`src/rtl/cory_sram_ro_arb.sv`:
```
// Two-requester round-robin arbiter in front of an in-order SRAM read-only wrapper.
// Requests from A and B share one request channel (z). A Q-deep tag FIFO records
// which requester each read belongs to, so the in-order read data can be routed back.
// Ports:
//   clk, reset_n                 clock, asynchronous active-low reset
//   i_a_v/i_a_addr/o_a_r         requester A read request (valid/address/ready)
//   o_a_v/o_a_d/i_a_r            requester A read data (valid/data/ready)
//   i_b_* / o_b_*                requester B, same roles as A
//   o_z_v/o_z_addr/i_z_r         shared read request to the wrapper
//   i_z_v/i_z_d/o_z_r            shared in-order read data from the wrapper
module cory_sram_ro_arb #(
  parameter int unsigned A = 8,
  parameter int unsigned D = 8,
  parameter int unsigned Q = 4
) (
  input  logic         clk,
  input  logic         reset_n,
  input  logic         i_a_v,
  input  logic [A-1:0] i_a_addr,
  output logic         o_a_r,
  output logic         o_a_v,
  output logic [D-1:0] o_a_d,
  input  logic         i_a_r,
  input  logic         i_b_v,
  input  logic [A-1:0] i_b_addr,
  output logic         o_b_r,
  output logic         o_b_v,
  output logic [D-1:0] o_b_d,
  input  logic         i_b_r,
  output logic         o_z_v,
  output logic [A-1:0] o_z_addr,
  input  logic         i_z_r,
  input  logic         i_z_v,
  input  logic [D-1:0] i_z_d,
  output logic         o_z_r
);

  localparam int unsigned PW = (Q > 1) ? $clog2(Q) : 1;
  localparam int unsigned CW = $clog2(Q + 1);

  // Lock states pin the grant on a requester whose request is stalled.
  typedef enum logic [1:0] {ST_FREE, ST_LOCK_A, ST_LOCK_B} state_t;

  state_t        state, state_nxt;
  logic          last_b, last_b_nxt;
  logic [Q-1:0]  tag_mem;
  logic [PW-1:0] wr_ptr, rd_ptr;
  logic [CW-1:0] count;
  logic          full, empty, head_b;
  logic          gnt_v, gnt_b;
  logic          push, pop;

  assign full   = (count == CW'(Q));
  assign empty  = (count == '0);
  assign head_b = tag_mem[rd_ptr];

  // Grant selection, request channel outputs and lock next-state.
  always_comb begin
    state_nxt  = state;
    last_b_nxt = last_b;
    gnt_v      = 1'b0;
    gnt_b      = 1'b0;
    o_z_v      = 1'b0;
    o_z_addr   = '0;
    o_a_r      = 1'b0;
    o_b_r      = 1'b0;
    push       = 1'b0;

    unique case (state)
      ST_LOCK_A: begin
        gnt_v = 1'b1;
        gnt_b = 1'b0;
      end
      ST_LOCK_B: begin
        gnt_v = 1'b1;
        gnt_b = 1'b1;
      end
      default: begin
        if (i_a_v && i_b_v) begin
          gnt_v = 1'b1;
          gnt_b = ~last_b;
        end else if (i_a_v) begin
          gnt_v = 1'b1;
        end else if (i_b_v) begin
          gnt_v = 1'b1;
          gnt_b = 1'b1;
        end
      end
    endcase

    if (reset_n && gnt_v) begin
      o_z_v    = (gnt_b ? i_b_v : i_a_v) && !full;
      o_z_addr = gnt_b ? i_b_addr : i_a_addr;
      o_a_r    = !gnt_b && i_z_r && !full;
      o_b_r    = gnt_b && i_z_r && !full;
    end

    push = o_z_v && i_z_r;
    if (push) begin
      state_nxt  = ST_FREE;
      last_b_nxt = gnt_b;
    end else if (o_z_v && (!i_z_r || full)) begin
      state_nxt = gnt_b ? ST_LOCK_B : ST_LOCK_A;
    end
  end

  // Read data routing by the FIFO head tag; zero latency.
  always_comb begin
    o_a_d = i_z_d;
    o_b_d = i_z_d;
    o_a_v = reset_n && !empty && i_z_v && !head_b;
    o_b_v = reset_n && !empty && i_z_v && head_b;
    o_z_r = reset_n && !empty && (head_b ? i_b_r : i_a_r);
    pop   = i_z_v && o_z_r;
  end

  // Arbiter state; B is "last granted" out of reset so A wins the first tie.
  always_ff @(posedge clk or negedge reset_n) begin
    if (!reset_n) begin
      state  <= ST_FREE;
      last_b <= 1'b1;
    end else begin
      state  <= state_nxt;
      last_b <= last_b_nxt;
    end
  end

  // Outstanding-tag FIFO; pointers wrap naturally since Q is a power of 2.
  always_ff @(posedge clk or negedge reset_n) begin
    if (!reset_n) begin
      tag_mem <= '0;
      wr_ptr  <= '0;
      rd_ptr  <= '0;
      count   <= '0;
    end else begin
      if (push) begin
        tag_mem[wr_ptr] <= gnt_b;
        wr_ptr          <= wr_ptr + PW'(1);
      end
      if (pop) begin
        rd_ptr <= rd_ptr + PW'(1);
      end
      if (push && !pop) begin
        count <= count + CW'(1);
      end else if (!push && pop) begin
        count <= count - CW'(1);
      end
    end
  end

`ifdef SIM
  // Read data with no outstanding tag cannot be routed.
  always @(posedge clk) begin
    if (reset_n && i_z_v && empty) begin
      $display("ERROR: cory_sram_ro_arb read data returned with no outstanding tag");
      $finish;
    end
  end
`endif

endmodule
```
`config.mk`:
```
export PLATFORM = asap7
export DESIGN_NAME = cory_sram_ro_arb
export DESIGN_NICKNAME = d
export VERILOG_FILES = /design/src/rtl/cory_sram_ro_arb.sv
export SDC_FILE = /design/constraint.sdc
export NUM_CORES = 1
export LEC_CHECK = 0
export BUFFER_PORTS_ARGS = -buffer_cell BUFx2_ASAP7_75t_R
export CORE_MARGIN = 1
export CORE_UTILIZATION = 52
export CORNER = TC
export DETAILED_ROUTE_END_ITERATION = 10
export GPL_ROUTABILITY_DRIVEN = 1
export PLACE_DENSITY = 0.9
export SLEW_MARGIN = 30
export SYNTH_ARGS = -nofsm -noshare
export SYNTH_HDL_FRONTEND = slang
export SYNTH_SLANG_ARGS = --single-unit
```
`constraint.sdc`:
```
# times in ps, capacitances in fF
create_clock -name clk -period 622 [get_ports clk]
set_clock_uncertainty 5 [all_clocks]
set_input_delay 93.3 -clock clk [delete_from_list [all_inputs] [get_ports clk]]
set_output_delay 93.3 -clock clk [all_outputs]
set_load 0.5 [all_outputs]
```
# Word-level counts from Yosys, hierarchy flattened
# Index checks and enable logic that the tools add are counted.
dict set report word_totals {
  ff_bits 14
  in_bits 32
  out_inout_bits 30
}
dict set report classes {
  add_sub_neg 4
  magnitude_cmp 3
  n_eq_ne 3
  mux 24
  bitwise 1
  n_reduce_logical 30
}
# op count
set op_table {}
lappend op_table {{1-bit logical AND} 18}
lappend op_table {{8-bit two-way mux} 2}
lappend op_table {{1-bit two-way mux} 13}
lappend op_table {{1-bit logical NOT} 7}
lappend op_table {{2-bit by 3-bit < comparator with 1-bit output (second input constant)} 2}
lappend op_table {{2-bit two-way mux} 3}
lappend op_table {{3-bit two-way mux} 2}
lappend op_table {{2-bit by 1-bit adder with 2-bit output (second input constant)} 2}
lappend op_table {{4-bit bitwise mux} 1}
lappend op_table {{2-bit nonzero test} 2}
lappend op_table {{3-bit by 1-bit adder with 3-bit output (second input constant)} 1}
lappend op_table {{3-bit equality test (second input constant)} 1}
lappend op_table {{3-bit logical NOT} 1}
lappend op_table {{3-bit by 1-bit subtractor with 3-bit output (second input constant)} 1}
lappend op_table {{1-bit binary-select mux with 2-bit select} 1}
lappend op_table {{1-bit demux with 2-bit select} 1}
lappend op_table {{2-bit by 1-bit equality test with 1-bit output (second input constant)} 1}
lappend op_table {{2-bit equality test (second input constant)} 1}
lappend op_table {{2-bit by 1-bit >= comparator with 1-bit output (second input constant)} 1}
lappend op_table {{1-bit one-hot mux with 2 select lines} 1}
lappend op_table {{2-bit OR reduction} 1}
lappend op_table {{1-bit logical OR} 1}
lappend op_table {{1-bit inverter} 1}

# Depth between registers and ports, before layout
# Gate-level depths: netlist of run 1.
dict set report logic_depth {
  depth_word 12
  mapped_depth 7
  mapped_depth_nobuf 6
}

# Least setup slack after synthesis of run 1
# Ideal clock, no wire load.
dict set report synth_timing {
  path_kind {input port to output port}
  from {input port i_b_v}
  to {output port o_z_addr[0]}
  arrival_time_ps 243.8
  setup_slack_ps 279.9
  path_stages 7
  n_path_buf 1
  cell_sequence {INVx1 > AO21x1 > MAJx2 > BUFx2 > AND2x2 > AO21x1 > AND2x2}
}
dict set report synth_via {
  elab_chain_cells 6
}
# element line_no
set synth_lines {}
lappend synth_lines {{from (decl)} 24} ;# input logic i_b_v,
lappend synth_lines {{1-bit two-way mux} 84} ;# end else if (i_b_v) begin
lappend synth_lines {{1-bit two-way mux} 82} ;# end else if (i_a_v) begin
lappend synth_lines {{1-bit two-way mux} 79} ;# if (i_a_v && i_b_v) begin
lappend synth_lines {{1-bit one-hot mux with 2 select lines or 1-bit two-way mux (tied branches)} 69} ;# unique case (state)
lappend synth_lines {{8-bit two-way mux or 1-bit logical AND (tied branches)} {93, 91}}
lappend synth_lines {{8-bit two-way mux (*)} 91} ;# if (reset_n && gnt_v) begin
lappend synth_lines {{to (decl)} 31} ;# output logic [A-1:0] o_z_addr,
# Mark *: on every way between the ends. The rest lies on a longest branch, timed or not.

# Final worst setup path of run 1
dict set report layout_timing {
  from {register state[1]}
  to {output port o_z_v}
}
dict set report layout_via {
  elab_chain_cells 5
}
# element line_no
set layout_lines {}
lappend layout_lines {{from (decl)} 44} ;# state_t state, state_nxt;
lappend layout_lines {{from (signal assigned)} 123} ;# state <= state_nxt;
lappend layout_lines {{2-bit equality test or 2-bit by 1-bit equality test with 1-bit output (tied branches)} 69}
lappend layout_lines {{1-bit one-hot mux with 2 select lines or 2-bit OR reduction (tied branches)} --}
lappend layout_lines {{1-bit two-way mux (on tied branches)} {92, 69}}
lappend layout_lines {{1-bit logical AND (on tied branches)} {92, 91}}
lappend layout_lines {{1-bit two-way mux (*)} 91}
lappend layout_lines {{to (decl)} 30} ;# output logic o_z_v,
# Marks and branches as above.

==> impl_metrics.csv, run 1 <==
group,metric,value,unit
clock_tree,cts_tree,"built",
cells_and_area,final_common_cell,"BUFx2",
yosys,synthesis.area,17.0,um^2
route,drt-initial-drc-count,18,
cells_and_area,area_growth,18.8,%
floorplanning,die_area,59.6,um^2
route,vias,1245,
clock_tree,cts-htree-levels,1,
route,wl_m3,155,um
critical_path,cpMaxStageDelayCell,"DFFASRHQNx1",
critical_path,rr_startpoint,"state[1]",
timing,worst_pin_slew,81.9,ps
yosys,synth-async-reset-ratio,1.00,
cells_and_area,mostFrequentLayoutCells,"BUFx2, AND2x2, INVx1",
critical_path,critPathBufInv,1,
route,routedWlPerCell,1.44,um
clock_tree,numCtsBuffers,3,
clock_tree,cts_resized,0,
clock_tree,post-cts-setup-buffers,0,
yosys,synthTopCellsByArea,"DFFASRHQNx1, AND2x2, BUFx2, XNOR2x2, AO21x1",
route,remaining_drc_errors,0,
route,vias_per_cell,5.82,
yosys,yosysWarnings,1,
clock_tree,clk_pin_slew,23,ps
global_route,track_usage,0.0660,
global_route,grt_pass1_wl,514,um
critical_path,crit_fanout,6,
clock_tree,cts_hold_buf,0,
yosys,synth_top_area_frac,0.312,
cells_and_area,diodes,0,
critical_path,crit_type,"reg -> out",
min_path,min_path_type,"in -> async",
route,wl_m2,91,um
critical_path,cp_common_cell,"NAND2x1",
job,drv_cap,0,
route,ant_nets,0,
pwr,total_power,0.184,mW
clock_tree,worstSkewPairLatency,41,ps
placement,port_buffers,37,
global_route,grt_pass1_vias,1274,
route,wl_m4,24,um
route,routed_wirelength,309,um
global_route,grt_max_degree,19,
timing,whs,49.5,ps
yosys,ys_seq_elements,14,
global_route,gr-total-overflow,0,
placement,hpwl,264,um
critical_path,start_kind,"register",
floorplanning,num_io_pins,62,
clock_tree,ctsRootBufferMaster,"BUFx2",
critical_path,critical_path.cell_chain,"XNOR2x1, AO221x2, NOR2x1, NAND2x1, NAND2x1, BUFx2",
floorplanning,core-area,30.6,um^2
critical_path,max_stage_delay,88,ps
floorplanning,die_h,7.72,um
critical_path,crit-reg2reg-capture,"count[2]",
yosys,syn_avg_cell_area,0.121,um^2
yosys,synthFlopType,"DFFASRHQNx1",
timing,rsz0062_at_grt,"no",
run_status,outcome,"finished, final reports clean",
cells_and_area,drive_above_1_share,0.454,
critical_path,regToRegSetupSlack,282,ps
critical_path,critPathRequiredTime,524,ps
clock_tree,clock_sinks,14,
timing,slew_headroom,0.744,
placement,gp_congestion,0.501,
timing,fmax,2.56,GHz
critical_path,crit_family,"flip-flops",
yosys,synth.distinct_cells,25,
pwr,power.leakage,14.0,nW
pwr,power.density,9130,mW/mm^2
timing,maxSlewViolCount,0,
yosys,syn-instance-count,140,
timing,hold_viol_final,0,
pwr,peakVddDrop,5850,uV
route,drt-pass1-iter-count,2,
timing,layout_worst_path_cycle_share,0.628,
floorplanning,fp.dieW,7.72,um
critical_path,end_kind,"primary output",
cells_and_area,nets,208,
floorplanning,rows,20,
floorplanning,start_util,0.555,
timing,setup_viol,0,
yosys,synth_area_leader_cell,"DFFASRHQNx1",
yosys,yosysSeqAreaShare,0.312,
clock_tree,clockBufferDepth,2,
timing,tns,0,ps
timing,period_minus_slack,390,ps
critical_path,cp.arrival,292,ps
critical_path,r2r_cells,6,
kinds of logic (layout without fill, tap and decap cells):
kind of cell	after synthesis	count (layout)	share of synthesized area
AO/OA/AOI/OAI	31	31	0.203
other	1	14	0.00257
flip-flops	14	14	0.312
XOR/XNOR	9	9	0.0875
adder cells (fa/ha/maj)	2	2	0.0154
buffers and inverters	35	56	0.127
AND/OR/NAND/NOR	48	48	0.252
worst max path at each step:
stage                     startpoint           to  slack (ps)  depth (start not counted)
after floorplan                i_b_v  o_z_addr[0]         280                          7
after global placement       reset_n        o_z_v         241                          6
after detailed placement     reset_n        o_z_v         234                          7
after CTS                   state[1]        o_z_v         233                          6
after global routing        state[1]        o_z_v         223                          6
final                       state[1]        o_z_v         232                          6
sequential cells by signal (all words and copies together), names as in the netlist:
name / count
count: 3
last_b: 1
tag_mem: 4
rd_ptr: 2
state: 2
wr_ptr: 2
synth_stat cells (3+ instances only):
| master | instances |
|---|---|
| AND2x2 | 21 |
| OA211x2 | 4 |
| OA21x2 | 4 |
| BUFx2 | 18 |
| DFFASRHQNx1 | 14 |
| AND3x1 | 6 |
| NOR2x1 | 8 |
| OR3x1 | 4 |
| NAND2x1 | 7 |
| AOI21x1 | 4 |
| AO21x1 | 10 |
| XNOR2x2 | 6 |
| INVx1 | 16 |
| XNOR2x1 | 3 |
cell type report:
type | count | area [um^2]
inverter | 16 | 0.700
tie | 14 | 0.612
tap | 40 | 1.17
clock buffer | 3 | 0.219
timing repair buffer | 37 | 2.70
fill | 164 | 10.4
sequential | 14 | 5.31
multi-input combinational | 90 | 9.49
power breakdown:
group / leakage (nW) / switching [mW] / internal, mW / total, mW
Combinational: 11.2 / 0.0495 / 0.0575 / 0.107
Sequential: 2.52 / 0.0174 / 0.0472 / 0.0647
Clock: 0.205 / 0.00756 / 0.00500 / 0.0126
Total: 14.0 / 0.0745 / 0.110 / 0.184
worst reg2reg max path, delay by kind of cell (launching register included):
family | cells | stage delay (ps)
compound gates | 3 | 127
xor+xnor | 2 | 52
flops | 1 | 88
simple gates | 1 | 50
layer usage:
metal,GRT usage,part of all wire,vias to the layer above
M1,-,-,494
M2,0.123,0.29,620
M3,0.143,0.50,76
M4,0.0175,0.078,55
M5,0.0386,0.12,0
M6,0,0,0
M7,0,0,-
stage by stage:
step	utilization	setup WS (ps)	instance area, um^2	instances
after floorplan	-	280	17.6	153
after global placement	0.652	241	20.0	211
after detailed placement	0.652	234	20.0	211
after CTS	0.660	233	20.2	214
after global routing	0.660	223	20.2	214
final	0.660	232	20.2	214
No activity file was read; power rests on OpenSTA's default activity.
==> run 2: changes to the inputs <==
- CORE_UTILIZATION: 52 -> 48
- PLACE_DENSITY: 0.9 -> 0.84
- clock period: 622 -> 405 ps (I/O delays scaled with it)
==> run 2 against run 1 <==
  * Global-route usage about the same
  * Total power increased by 59%
  * Sequential power increased by 53%
  * Worst hold slack got worse by 24 ps
==> impl_metrics.csv, run 2 (synthesized netlist as in run 1, its figures left out) <==
group,metric,value,unit
min_path,min_path_type,"in -> reg",
pwr,power.leakage,14.3,nW
global_route,gr-total-overflow,0,
cells_and_area,diodes,0,
cells_and_area,area_growth,20.7,%
route,vias_per_cell,5.89,
placement,hpwl,276,um
cells_and_area,seq_area,5.31,um^2
cells_and_area,largest_reg_flops,4,
floorplanning,start_util,0.509,
route,wl_m2,92,um
critical_path,crit_type,"reg -> out",
clock_tree,cts_tree,"built",
clock_tree,clock_sinks,14,
timing,fin_ws,47.4,ps
cells_and_area,nets,209,
critical_path,start_kind,"register",
timing,fmax,2.80,GHz
clock_tree,ctsRootBufferMaster,"BUFx2",
clock_tree,cts-htree-levels,1,
clock_tree,worstSkewPairLatency,43,ps
pwr,p_comb_frac,0.562,
floorplanning,rows,21,
cells_and_area,drive_above_1_share,0.460,
job,drv_cap,0,
cells_and_area,top_regs,"tag_mem: 4 flops, count: 3 flops",
critical_path,regToRegSetupSlack,72,ps
route,wl_m4,30,um
cells_and_area,top_register,"tag_mem",
cells_and_area,postLayoutCoreUtil,0.615,
clock_tree,clk_pin_slew,26,ps
pwr,switching_power,0.116,mW
clock_tree,post-cts-setup-buffers,0,
cells_and_area,mostFrequentLayoutCells,"BUFx2, AND2x2, INVx1",
route,ant_nets,0,
floorplanning,die_area,63.2,um^2
route,drt-initial-drc-count,31,
timing,layout_worst_path_cycle_share,0.883,
global_route,grt_max_degree,17,
global_route,grt_pass1_vias,1319,
floorplanning,num_io_pins,62,
timing,hold_viol_final,0,
pwr,swShare,0.396,
cells_and_area,final_common_cell,"BUFx2",
floorplanning,core-area,33.4,um^2
timing,worst_pin_slew,71.8,ps
global_route,track_usage,0.0662,
cells_and_area,multi_input_area,9.49,um^2
floorplanning,fp.dieW,7.95,um
timing,slew_headroom,0.776,
timing,rsz0062_at_grt,"no",
critical_path,cp.arrival,292,ps
placement,dpl_worst_slack,68.9,ps
pwr,p_int,0.177,mW
clock_tree,clockBufferDepth,2,
route,routedWlPerCell,1.49,um
cells_and_area,fill_cells,191,
timing,maxSlewViolCount,0,
route,routed_wirelength,324,um
pwr,peakVddDrop,6830,uV
floorplanning,die_h,7.95,um
critical_path,crit_fanout,6,
pwr,power.density,14300,mW/mm^2
clock_tree,cts_hold_buf,0,
pwr,clockPowerShare,0.100,
pwr,total_power,0.293,mW
timing,tns,0,ps
timing,period_minus_slack,358,ps
run_status,outcome,"finished, final reports clean",
pwr,seqPwrFrac,0.338,
route,remaining_drc_errors,0,
global_route,grt_pass1_wl,524,um
timing,setup_viol,0,
critical_path,end_kind,"primary output",
clock_tree,numCtsBuffers,3,
route,vias,1284,
clock_tree,cts_resized,0,
critical_path,critPathRequiredTime,339,ps
route,wl_m3,158,um
placement,port_buffers,37,
route,drt-pass1-iter-count,2,
placement,gp_congestion,0.476,
==> run 2: area by class of cell <==
type / count / area share
tie: 14 / 0.0299
multi-input combinational: 90 / 0.463
timing repair buffer: 38 / 0.136
clock buffer: 4 / 0.0192
sequential: 14 / 0.259
inverter: 16 / 0.0341
tap: 42 / 0.0597
==> run 2: worst max-delay path, stage by stage, from the launching register on <==
cell and delay (ps):
DFFASRHQNx1 88, XNOR2x1 37, AO221x2 42, NOR2x1 16, NAND2x1 17, NAND2x1 26, BUFx2 24
==> run 2: worst paths after layout <==
check,end,cells past startpoint,from
worst min-delay path,state[1],2,i_z_r
max in group asynchronous,last_b,2,reset_n
worst min register to register,tag_mem[2],1,tag_mem[2]
worst max-delay path,o_z_v,6,state[1]
min in group asynchronous,count[1],2,reset_n
worst max register to register,count[2],6,state[1]
==> run 2: metrics by stage <==
step	std cells	instance area, um^2	hold slack [ps]
2_1_floorplan	153	17.6	29.1
5_1_grt	218	20.5	23.3
6_report	218	20.5	25.7
3_3_place_gp	214	20.1	53.0
4_1_cts	218	20.5	23.9
3_5_place_dp	214	20.1	54.3
==> run 2: per-layer routing <==
layer	GRT usage	part of all wire
M2	0.119	0.28
M3	0.143	0.49
M4	0.0205	0.093
M5	0.0411	0.13
M6	0	0
M7	0	0
==> run 2: power by group through the flow <==
stage	sequential [mW]	clock [mW]	combinational [mW]
final	0.0990	0.0292	0.164
after CTS	0.0993	0.0296	0.165
after floorplan	0.0951	0	0.146
after detailed placement	0.101	0	0.165
after global placement	0.0997	0	0.161
after global routing	0.101	0.0310	0.173
